### config.mk
export PLATFORM = asap7
export DESIGN_NAME = ext
export DESIGN_NICKNAME = d
export VERILOG_FILES = /design/src/rtl/ext_pkg.sv /design/src/rtl/ext_core.sv /design/src/rtl/ext.sv
export SDC_FILE = /design/constraint.sdc
export NUM_CORES = 1
export LEC_CHECK = 0
export BUFFER_PORTS_ARGS = -buffer_cell BUFx2_ASAP7_75t_R
export CORE_UTILIZATION = 50
export CORNER = TC
export DETAILED_ROUTE_END_ITERATION = 6
export MAX_ROUTING_LAYER = M5
export PLACE_DENSITY = 0.8
export REMOVE_ABC_BUFFERS = 1
export SLEW_MARGIN = 20
export SYNTH_ARGS = -nofsm -noshare
export SYNTH_HDL_FRONTEND = slang
export SYNTH_HIERARCHICAL = 1
export SYNTH_MINIMUM_KEEP_SIZE = 0
export SYNTH_SLANG_ARGS = --single-unit
### constraint.sdc
# times in ps, capacitances in fF
create_clock -name clk -period 250 [get_ports clk]
set_input_delay 0 -clock clk [delete_from_list [all_inputs] [get_ports clk]]
set_output_delay 0 -clock clk [all_outputs]
set_load 1 [all_outputs]
### src/rtl/ext_pkg.sv
// Shared encodings and widths for the immediate extender, decoder and ALU operand mux.
package ext_pkg;

  localparam int IMM_W  = 16;
  localparam int WORD_W = 32;

  typedef enum logic [1:0] {
    EXT_ZERO = 2'b00,
    EXT_SIGN = 2'b01,
    EXT_LUI  = 2'b10,
    EXT_RSVD = 2'b11
  } ext_op_e;

endpackage

### src/rtl/ext_core.sv
// Combinational extension select: widens the instruction immediate according to ExtOp.
module ext_core
  import ext_pkg::*;
#(
  parameter int IN_W  = IMM_W,
  parameter int OUT_W = WORD_W
) (
  input  logic [IN_W-1:0]  imm16,
  input  logic [1:0]       ExtOp,
  output logic [OUT_W-1:0] next_imm32
);

  // The reserved encoding falls into the default arm, so it behaves as zero-extend.
  always_comb begin
    next_imm32 = {{(OUT_W-IN_W){1'b0}}, imm16};
    case (ExtOp)
      EXT_SIGN: next_imm32 = {{(OUT_W-IN_W){imm16[IN_W-1]}}, imm16};
      EXT_LUI:  next_imm32 = {imm16, {(OUT_W-IN_W){1'b0}}};
      default:  next_imm32 = {{(OUT_W-IN_W){1'b0}}, imm16};
    endcase
  end

endmodule

### src/rtl/ext.sv
// Registered 16-to-32-bit immediate extender for the decode/execute boundary.
module ext
  import ext_pkg::*;
#(
  parameter int IN_W  = IMM_W,
  parameter int OUT_W = WORD_W
) (
  input  logic             clk,
  input  logic             rst,
  input  logic [IN_W-1:0]  imm16,
  output logic [OUT_W-1:0] imm32,
  input  logic [1:0]       ExtOp
);

  logic [OUT_W-1:0] next_imm32;

  // Load-upper places the immediate exactly in the high half, so the widths must pair up.
  if (OUT_W != 2*IN_W) begin : g_width_check
    $error("ext: OUT_W must equal 2*IN_W");
  end

  ext_core #(
    .IN_W (IN_W),
    .OUT_W(OUT_W)
  ) u_core (
    .imm16     (imm16),
    .ExtOp     (ExtOp),
    .next_imm32(next_imm32)
  );

  always_ff @(posedge clk or posedge rst) begin
    if (rst) imm32 <= '0;
    else     imm32 <= next_imm32;
  end

endmodule

==> results.json, run 1 <==
{
  "power.density_nw_per_um2": 9580,
  "cts.sinks": 32,
  "syn_inst": 107,
  "clock_path_buffers": 2,
  "track_usage": 0.0942,
  "cts_root_buf": "BUFx2",
  "max-slew-margin-rel": 0.763,
  "drt-wirelength-per-cell_um": 1.26,
  "drt-total-wl_um": 371,
  "whs_ps": 0.908,
  "power_frac_seq": 0.452,
  "critPathKind": "flop to primary output",
  "antenna_cells": 0,
  "start_util": 0.521,
  "layout.nets": 269,
  "grt_pass1_wl_um": 604,
  "avgViaCountPerCell": 4.90,
  "hpwl_um": 224,
  "maxSlewViolCount": 0,
  "cts_max_level": 2,
  "dr_wl_m3_um": 193,
  "final-setup-viol-count": 0,
  "finalWorstSetupSlack_ps": 99.8,
  "p_int_w": 0.000198,
  "cts-buffers-inserted": 5,
  "vias": 1441,
  "hold_class": "primary input to flop",
  "grt_pass1_vias": 1449,
  "portBuffers": 51,
  "synthTopCellsByArea": "DFFASRHQNx1 65%, INVx3 13%, AND2x2 7.9%",
  "drc": 0,
  "clock.fmax_mhz": 6660,
  "top_layer": "M5",
  "syn_area_um2": 18.7,
  "grt-ovfl-total": 0,
  "path_clk_slew_ps": 30,
  "drive_gt1_frac": 0.724,
  "largestRegisters": "imm32 (32)",
  "hold_violations": 0,
  "crit_path_start_kind": "flop",
  "regMostFlops": "imm32",
  "cp.required_ps": 250,
  "pre_cts_slack_ps": 135,
  "yosysSeqAreaShare": 0.648,
  "end_kind": "primary output",
  "finalCritPeriodShare": 0.601,
  "ant_nets": 0,
  "run_status": "completed",
  "peakVddDrop_mv": 3.24,
  "die_y_um": 8.12,
  "rows": 22,
  "power.leakage_nw": 20.5,
  "dr.pass1.iters": 2,
  "drt_iter0_drc": 47,
  "cp_max_fo": 1,
  "ys_types": 14,
  "area_growth_pct": 56.9,
  "fin_tns_setup_ps": 0,
  "design.die.area_um2": 65.9,
  "die_w_um": 8.12,
  "yosysWarnings": 33,
  "power_frac_clock": 0.319,
  "switching_share": 0.296,
  "yosysTopAreaCell": "DFFASRHQNx1",
  "maxCapViolCount": 0,
  "tritoncts": "built",
  "power_frac_comb": 0.228,
  "m4_length_um": 35,
  "yosys.area.top_type_share": 0.648,
  "gp_congestion": 0.589,
  "rsz0062_at_grt": "false",
  "postCtsSetupBuffers": 0,
  "largest_register_ffs": 32,
  "period_needed_ps": 150,
  "finish.utilization": 0.818,
  "critPathSlowestCell": "DFFASRHQNx1",
  "power_w": 0.000282,
  "worstMarginPinSlew_ps": 75.8,
  "syn_avg_cell_area_um2": 0.175,
  "m2Wirelength_um": 121,
  "switching_power_w": 0.0000834,
  "ys_ff_latch": 32,
  "crit_chain": "INVx3 > BUFx2",
  "cp_data_arrival_time_ps": 150,
  "io_pins": 52,
  "grt_max_degree": 26,
  "placeableCoreArea_um2": 35.9,
  "max_stage_delay_ps": 69
}
worst paths after layout:
path | from | end | slack, ps | cells after the start
max in group asynchronous | rst | imm32[29]$_DFF_PP0_ | 172 | 6
min | imm16[7] | imm32[23]$_DFF_PP0_ | 0.9 | 4
max | imm32[24]$_DFF_PP0_ | imm32[24] | 100 | 2
min in group asynchronous | rst | imm32[21]$_DFF_PP0_ | 10 | 5
logic make-up after synthesis:
group                  Yosys count  synth area share
buffers and inverters           38             0.160
other                            1           0.00234
flip-flops                      32             0.648
AO/OA/AOI/OAI                   16            0.0833
AND/OR/NAND/NOR                 20             0.106
power groups by stage:
stage          logic (W)  registers (W)  clock network [W]
2_1_floorplan  0.0000279       0.000130                  0
3_3_place_gp   0.0000475       0.000131                  0
3_5_place_dp   0.0000482       0.000131                  0
4_1_cts        0.0000629       0.000127          0.0000896
5_1_grt        0.0000677       0.000128          0.0000943
6_report       0.0000643       0.000127          0.0000899
stage by stage:
stage	std cells	area, µm²
detailed placement	230	24.6
floorplan	135	19.6
finish	294	29.4
global placement	230	24.6
CTS	291	29.2
global route	294	29.4
cell usage in the layout (no fill, tap or decap):
cell type / Yosys / layout
BUFx2: 0 / 114
INVx3: 34 / 34
DFFASRHQNx1: 32 / 32
TIEHIx1: 1 / 32
AND2x2: 17 / 17
AO21x2: 10 / 10
AO21x1: 5 / 5
BUFx8: 0 / 1
INVx2: 1 / 1
AND2x4: 1 / 1
AND3x4: 1 / 1
NAND2x2: 1 / 1
OA21x2: 1 / 1
routing by layer:
| layer | vias to the layer above | global-route usage |
|---|---|---|
| M1 | 550 | - |
| M2 | 773 | 0.134 |
| M3 | 90 | 0.152 |
| M4 | 28 | 0.0300 |
| M5 | 0 | 0.0380 |
| M6 | 0 | - |
| M7 | - | - |
worst max-delay path: cells and delay by family (launching register included):
kind / cells / cell delay (ps)
buffers and inverters: 2 / 30
flip-flops: 1 / 69
cell usage after synthesis:
master,count
AND3x4,1
OA21x2,1
AO21x2,10
BUFx4f,1
DFFASRHQNx1,32
INVx2,1
TIEHIx1,1
BUFx12f,1
BUFx3,1
INVx3,34
AO21x1,5
AND2x2,17
AND2x4,1
NAND2x2,1
area by class of cell:
cell class	count	area [µm²]
Clock buffer	8	0.685
Inverter	35	2.54
Timing Repair Buffer	107	7.80
Fill cell	176	6.55
Sequential cell	32	12.1
Tap cell	44	1.28
Multi-Input combinational cell	36	3.54
Tie cell	32	1.40
what timing repair did:
action	in CTS	in global routing
endpoints found under the hold margin	64	3
hold buffers	53	3
gates resized for setup	0	0
endpoints found under the setup margin	0	0
No activity file was read; power rests on OpenSTA's default activity.
==> inputs of run 2 (changes only) <==
ABC_AREA = 1   (was unset)
PLACE_DENSITY = 0.78   (was 0.8)
clock period = 160 ps   (was 250 ps; I/O delays follow)
==> run 2 against run 1 <==
Compared with the run above:
- sequential power grew 57%
- die area up 16%
- setup slack lost 89 ps
- worst hold slack better by 1.5 ps
- combinational power grew 80%
==> results.json, run 2 <==
{
  "largest_register_ffs": 32,
  "synth-main-ff-cell": "DFFASRHQNx1",
  "end_kind": "primary output",
  "postCtsSetupBuffers": 0,
  "area_growth_pct": 44.9,
  "peakVddDrop_mv": 3.67,
  "cp.required_ps": 160,
  "gp_congestion": 0.602,
  "clock.fmax_mhz": 6720,
  "hold_end": "imm32[11]$_DFF_PP0_",
  "largestRegisters": "imm32 (32)",
  "ys_types": 16,
  "ys_top_cells_by_count": "33 x INVx3, 32 x DFFASRHQNx1, 15 x NAND3x1",
  "grt_pass1_vias": 1443,
  "portBuffers": 51,
  "cts_max_level": 2,
  "final_common_cell": "BUFx2",
  "switching_share": 0.312,
  "max_stage_delay_ps": 70,
  "crit_path_start_kind": "flop",
  "power.leakage_nw": 23.0,
  "worstMarginPinSlew_ps": 97.1,
  "hold_path.startpoint": "imm16[11]",
  "cts.sinks": 32,
  "hold_violations": 0,
  "regMostFlops": "imm32",
  "cp_data_arrival_time_ps": 149,
  "power.density_nw_per_um2": 13800,
  "syn_avg_cell_area_um2": 0.183,
  "power_w": 0.000454,
  "hpwl_um": 293,
  "path_clk_slew_ps": 30,
  "final_cell_mix": "97 x BUFx2, 33 x INVx3, 32 x DFFASRHQNx1, 32 x TIEHIx1, 15 x NAND3x1",
  "placeableCoreArea_um2": 43.4,
  "critPathKind": "flop to primary output",
  "syn_inst": 124,
  "yosysWarnings": 33,
  "clock_path_buffers": 2,
  "place_inst": 259,
  "vias": 1452,
  "yosysTopAreaCell": "DFFASRHQNx1",
  "finalCritPeriodShare": 0.930,
  "switching_power_w": 0.000142,
  "grt-ovfl-total": 0,
  "rsz0062_at_grt": "false",
  "ys_ff_latch": 32,
  "layout.nets": 277,
  "cts-buffers-inserted": 5,
  "synthTopCellsByArea": "DFFASRHQNx1 54%, INVx3 11%, NAND3x1 11%",
  "grt_max_degree": 33,
  "hold_path_depth": 4,
  "drive_gt1_frac": 0.663,
  "die_w_um": 8.73,
  "hold_class": "primary input to flop",
  "fin_tns_setup_ps": 0,
  "crit_chain": "INVx3 > BUFx2",
  "drc": 0,
  "rows": 24,
  "final_cells": 306,
  "period_needed_ps": 149,
  "cp_max_fo": 1,
  "drt-wirelength-per-cell_um": 1.28,
  "power_frac_seq": 0.439,
  "syn_area_um2": 22.7,
  "fin_area_um2": 32.8,
  "drt-total-wl_um": 391,
  "maxCapViolCount": 0,
  "max-slew-margin-rel": 0.696,
  "critPathSlowestCell": "DFFASRHQNx1",
  "die_y_um": 8.73,
  "start_util": 0.523,
  "finish.utilization": 0.757,
  "ant_nets": 0,
  "cts_root_buf": "BUFx2",
  "run_status": "completed",
  "io_pins": 52,
  "dpl_cell_area_um2": 29.3,
  "antenna_cells": 0,
  "final-setup-viol-count": 0,
  "power_frac_clock": 0.306,
  "yosysMostFrequentCell": "INVx3",
  "crit_buf_inv": 2,
  "path_delay_family": "flip-flops",
  "design.die.area_um2": 76.3,
  "drt_iter0_drc": 16,
  "yosys.area.top_type_share": 0.535,
  "maxSlewViolCount": 0,
  "grt_pass1_wl_um": 645,
  "async_flop_share": 1.00,
  "avgViaCountPerCell": 4.75,
  "p_int_w": 0.000312,
  "power_frac_comb": 0.256,
  "track_usage": 0.0868,
  "dr.pass1.iters": 2,
  "tritoncts": "built",
  "yosysSeqAreaShare": 0.535
}
-- run 2: changes by cell type in the layout (fill, tap and decap cells not counted), moves of 6 or more --
cell,change
AND2x2,-10
AND2x4,+8
AO21x2,-10
BUFx2,-17
NAND2x1,+6
NAND2x2,+10
NAND3x1,+15
-- run 2: repair_timing --
action,4_1_cts,5_1_grt
endpoints found under the setup margin,0,0
endpoints found under the hold margin,64,5
gates resized for setup,0,0
hold buffers,35,4
-- run 2: routing by layer --
layer | track usage | wire length (µm) | vias to the layer above
M4 | 0.0327 | 33 | 28
M5 | 0.0264 | 20 | 0
M1 | - | - | 579
M6 | - | 0 | 0
M3 | 0.139 | 203 | 78
M7 | - | 0 | -
M2 | 0.127 | 133 | 767
-- run 2: kinds of logic after synthesis --
kind of cell           count (synthesis)  synth area share
DFF                                   32             0.535
buffers and inverters                 41             0.160
and+or+nand+nor                       49             0.298
other                                  1           0.00193
AOI/OAI and AO/OA                      1           0.00514
-- run 2: power by group through the flow --
stage               clock, W  combinational [W]  sequential (W)
finish              0.000139           0.000116        0.000199
CTS                 0.000140           0.000115        0.000199
detailed placement         0           0.000100        0.000205
floorplan                  0          0.0000542        0.000204
global route        0.000146           0.000122        0.000200
global placement           0          0.0000990        0.000204
-- run 2: through the flow --
stage                     worst slack, ps  hold WS [ps]
final                                11.2          2.36
after detailed placement             36.9          24.9
after global routing                 6.29         0.272
after CTS                            10.4        0.0871
after floorplan                      44.8         0.581
after global placement               39.6          24.6
-- run 2: final cells by class --
class	count	area (µm²)
Timing Repair Buffer	100	7.73
Tap cell	48	1.40
Tie cell	32	1.40
Multi-Input combinational cell	50	6.87
Fill cell	204	10.5
Sequential cell	32	12.1
Inverter	36	2.64
Clock buffer	8	0.685
-- run 2: worst max path at each step --
stage,cells past startpoint,slack [ps],to,start
2_1_floorplan,3,45,imm32[0]$_DFF_PP0_,ExtOp[0]
3_3_place_gp,5,40,imm32[19]$_DFF_PP0_,ExtOp[0]
3_5_place_dp,5,37,imm32[19]$_DFF_PP0_,ExtOp[0]
4_1_cts,2,10,imm32[15],imm32[15]$_DFF_PP0_
5_1_grt,2,6,imm32[2],imm32[2]$_DFF_PP0_
6_report,2,11,imm32[15],imm32[15]$_DFF_PP0_
==> inputs of run 3 (changes only) <==
ABC_AREA = 0   (was 1)
PLACE_DENSITY = 0.8   (was 0.78)
==> run 3 against run 2 <==
Compared with the run above:
- cell count fell by 5.6%
- design area fell by 12%
- global-route usage rose by 0.75 points
- sequential power barely moved
- sequential cell count did not move
- utilization rose by 5.1 points
- die area fell by 14%
- critical path type unchanged
==> results.json, run 3 (synthesis gave the netlist of run 1 again) <==
{
  "run_status": "completed",
  "largestRegisters": "imm32 (32)",
  "finalCritPeriodShare": 0.931,
  "clock.fmax_mhz": 6710,
  "cts-buffers-inserted": 5,
  "period_needed_ps": 149,
  "postCtsSetupBuffers": 0,
  "track_usage": 0.0943,
  "drt_iter0_drc": 36,
  "power.leakage_nw": 20.1,
  "hold_violations": 0,
  "rows": 22,
  "peakVddDrop_mv": 5.33,
  "maxCapViolCount": 0,
  "ant_nets": 0,
  "cp.required_ps": 160,
  "grt_max_degree": 21,
  "die_y_um": 8.12,
  "cts_root_buf": "BUFx2",
  "rsz0062_at_grt": "false",
  "pre_cts_slack_ps": 44.3,
  "worstMarginPinSlew_ps": 61.1,
  "antenna_cells": 0,
  "cp_data_arrival_time_ps": 149,
  "cts_max_level": 2,
  "endpoint": "imm32[31]",
  "cts.sinks": 32,
  "critPathLaunch": "imm32[31]$_DFF_PP0_",
  "final_cells": 289,
  "fin_area_um2": 29.0,
  "hold_class": "primary input to flop",
  "placeableCoreArea_um2": 35.9,
  "drt-total-wl_um": 350,
  "path_clk_slew_ps": 29,
  "fin_tns_setup_ps": 0,
  "drc": 0,
  "grt_pass1_vias": 1378,
  "final_common_cell": "BUFx2",
  "dpl_cell_area_um2": 24.6,
  "avgViaCountPerCell": 4.75,
  "cp_max_fo": 1,
  "largest_register_ffs": 32,
  "layout.nets": 264,
  "portBuffers": 51,
  "critPathKind": "flop to primary output",
  "tritoncts": "built",
  "power.density_nw_per_um2": 15000,
  "io_pins": 52,
  "crit_path_start_kind": "flop",
  "area_growth_pct": 55.0,
  "crit_chain": "INVx3 > BUFx2",
  "finalWorstSetupSlack_ps": 11.0,
  "grt_pass1_wl_um": 599,
  "final-setup-viol-count": 0,
  "design.die.area_um2": 65.9,
  "critPathSlowestCell": "DFFASRHQNx1",
  "dr.pass1.iters": 2,
  "maxSlewViolCount": 0,
  "die_w_um": 8.12,
  "grt-ovfl-total": 0,
  "gp_congestion": 0.590,
  "regMostFlops": "imm32",
  "whs_ps": 1.99,
  "clock_path_buffers": 2,
  "final_cell_mix": "109 x BUFx2, 34 x INVx3, 32 x DFFASRHQNx1, 32 x TIEHIx1, 17 x AND2x2",
  "start_util": 0.521,
  "max_stage_delay_ps": 70,
  "drt-wirelength-per-cell_um": 1.21,
  "end_kind": "primary output",
  "place_inst": 230,
  "drive_gt1_frac": 0.718,
  "cts_resized": 0,
  "hpwl_um": 223,
  "max-slew-margin-rel": 0.809,
  "vias": 1374
}
run 3: worst max-delay path, delay by kind of cell, from the launching register on:
kind,cells,cell delay [ps]
buffers and inverters,2,28
DFF,1,70
run 3: how the worst min path moves through the flow:
| stage | start | slack, ps | to | cells past startpoint |
|---|---|---|---|---|
| after global placement | rst | 24 | imm32[13]$_DFF_PP0_ | 2 |
| after CTS | imm16[6] | 0.2 | imm32[22]$_DFF_PP0_ | 4 |
| after floorplan | rst | 0.6 | imm32[0]$_DFF_PP0_ | 1 |
| after global routing | imm16[6] | 0.4 | imm32[22]$_DFF_PP0_ | 4 |
| after detailed placement | rst | 25 | imm32[11]$_DFF_PP0_ | 2 |
| final | imm16[7] | 2 | imm32[7]$_DFF_PP0_ | 4 |
run 3: routing by layer:
metal  vias to the layer above  wire length, µm  GRT usage
M7                           -                0          -
M3                          82              182      0.154
M1                         540                -          -
M6                           0                0          -
M2                         723              106      0.126
M4                          29               37     0.0393
M5                           0               23     0.0341
run 3: layout make-up:
cell class	instances	area, µm²
flip-flops and latches	32	12.1
tie cells	32	1.40
clock buffers	8	0.685
multi-input cells	36	3.54
inverters	35	2.54
repair buffers	102	7.44
well taps	44	1.28
fillers	191	6.91
run 3: metrics by stage:
stage / power [W] / util
global route: 0.000450 / 0.808
detailed placement: 0.000280 / 0.685
floorplan: 0.000247 / -
finish: 0.000436 / 0.808
global placement: 0.000279 / 0.685
CTS: 0.000436 / 0.808
run 3: repair_timing:
action / in CTS / in global routing
endpoints found under the hold margin: 64 / 0
hold buffers: 51 / 0
setup endpoints to repair: 0 / 0
run 3: power breakdown:
group	leakage [nW]	internal (W)	switching, W
registers	5.31	0.000187	0.0000117
clock network	0.716	0.0000646	0.0000752
logic	14.1	0.0000557	0.0000416
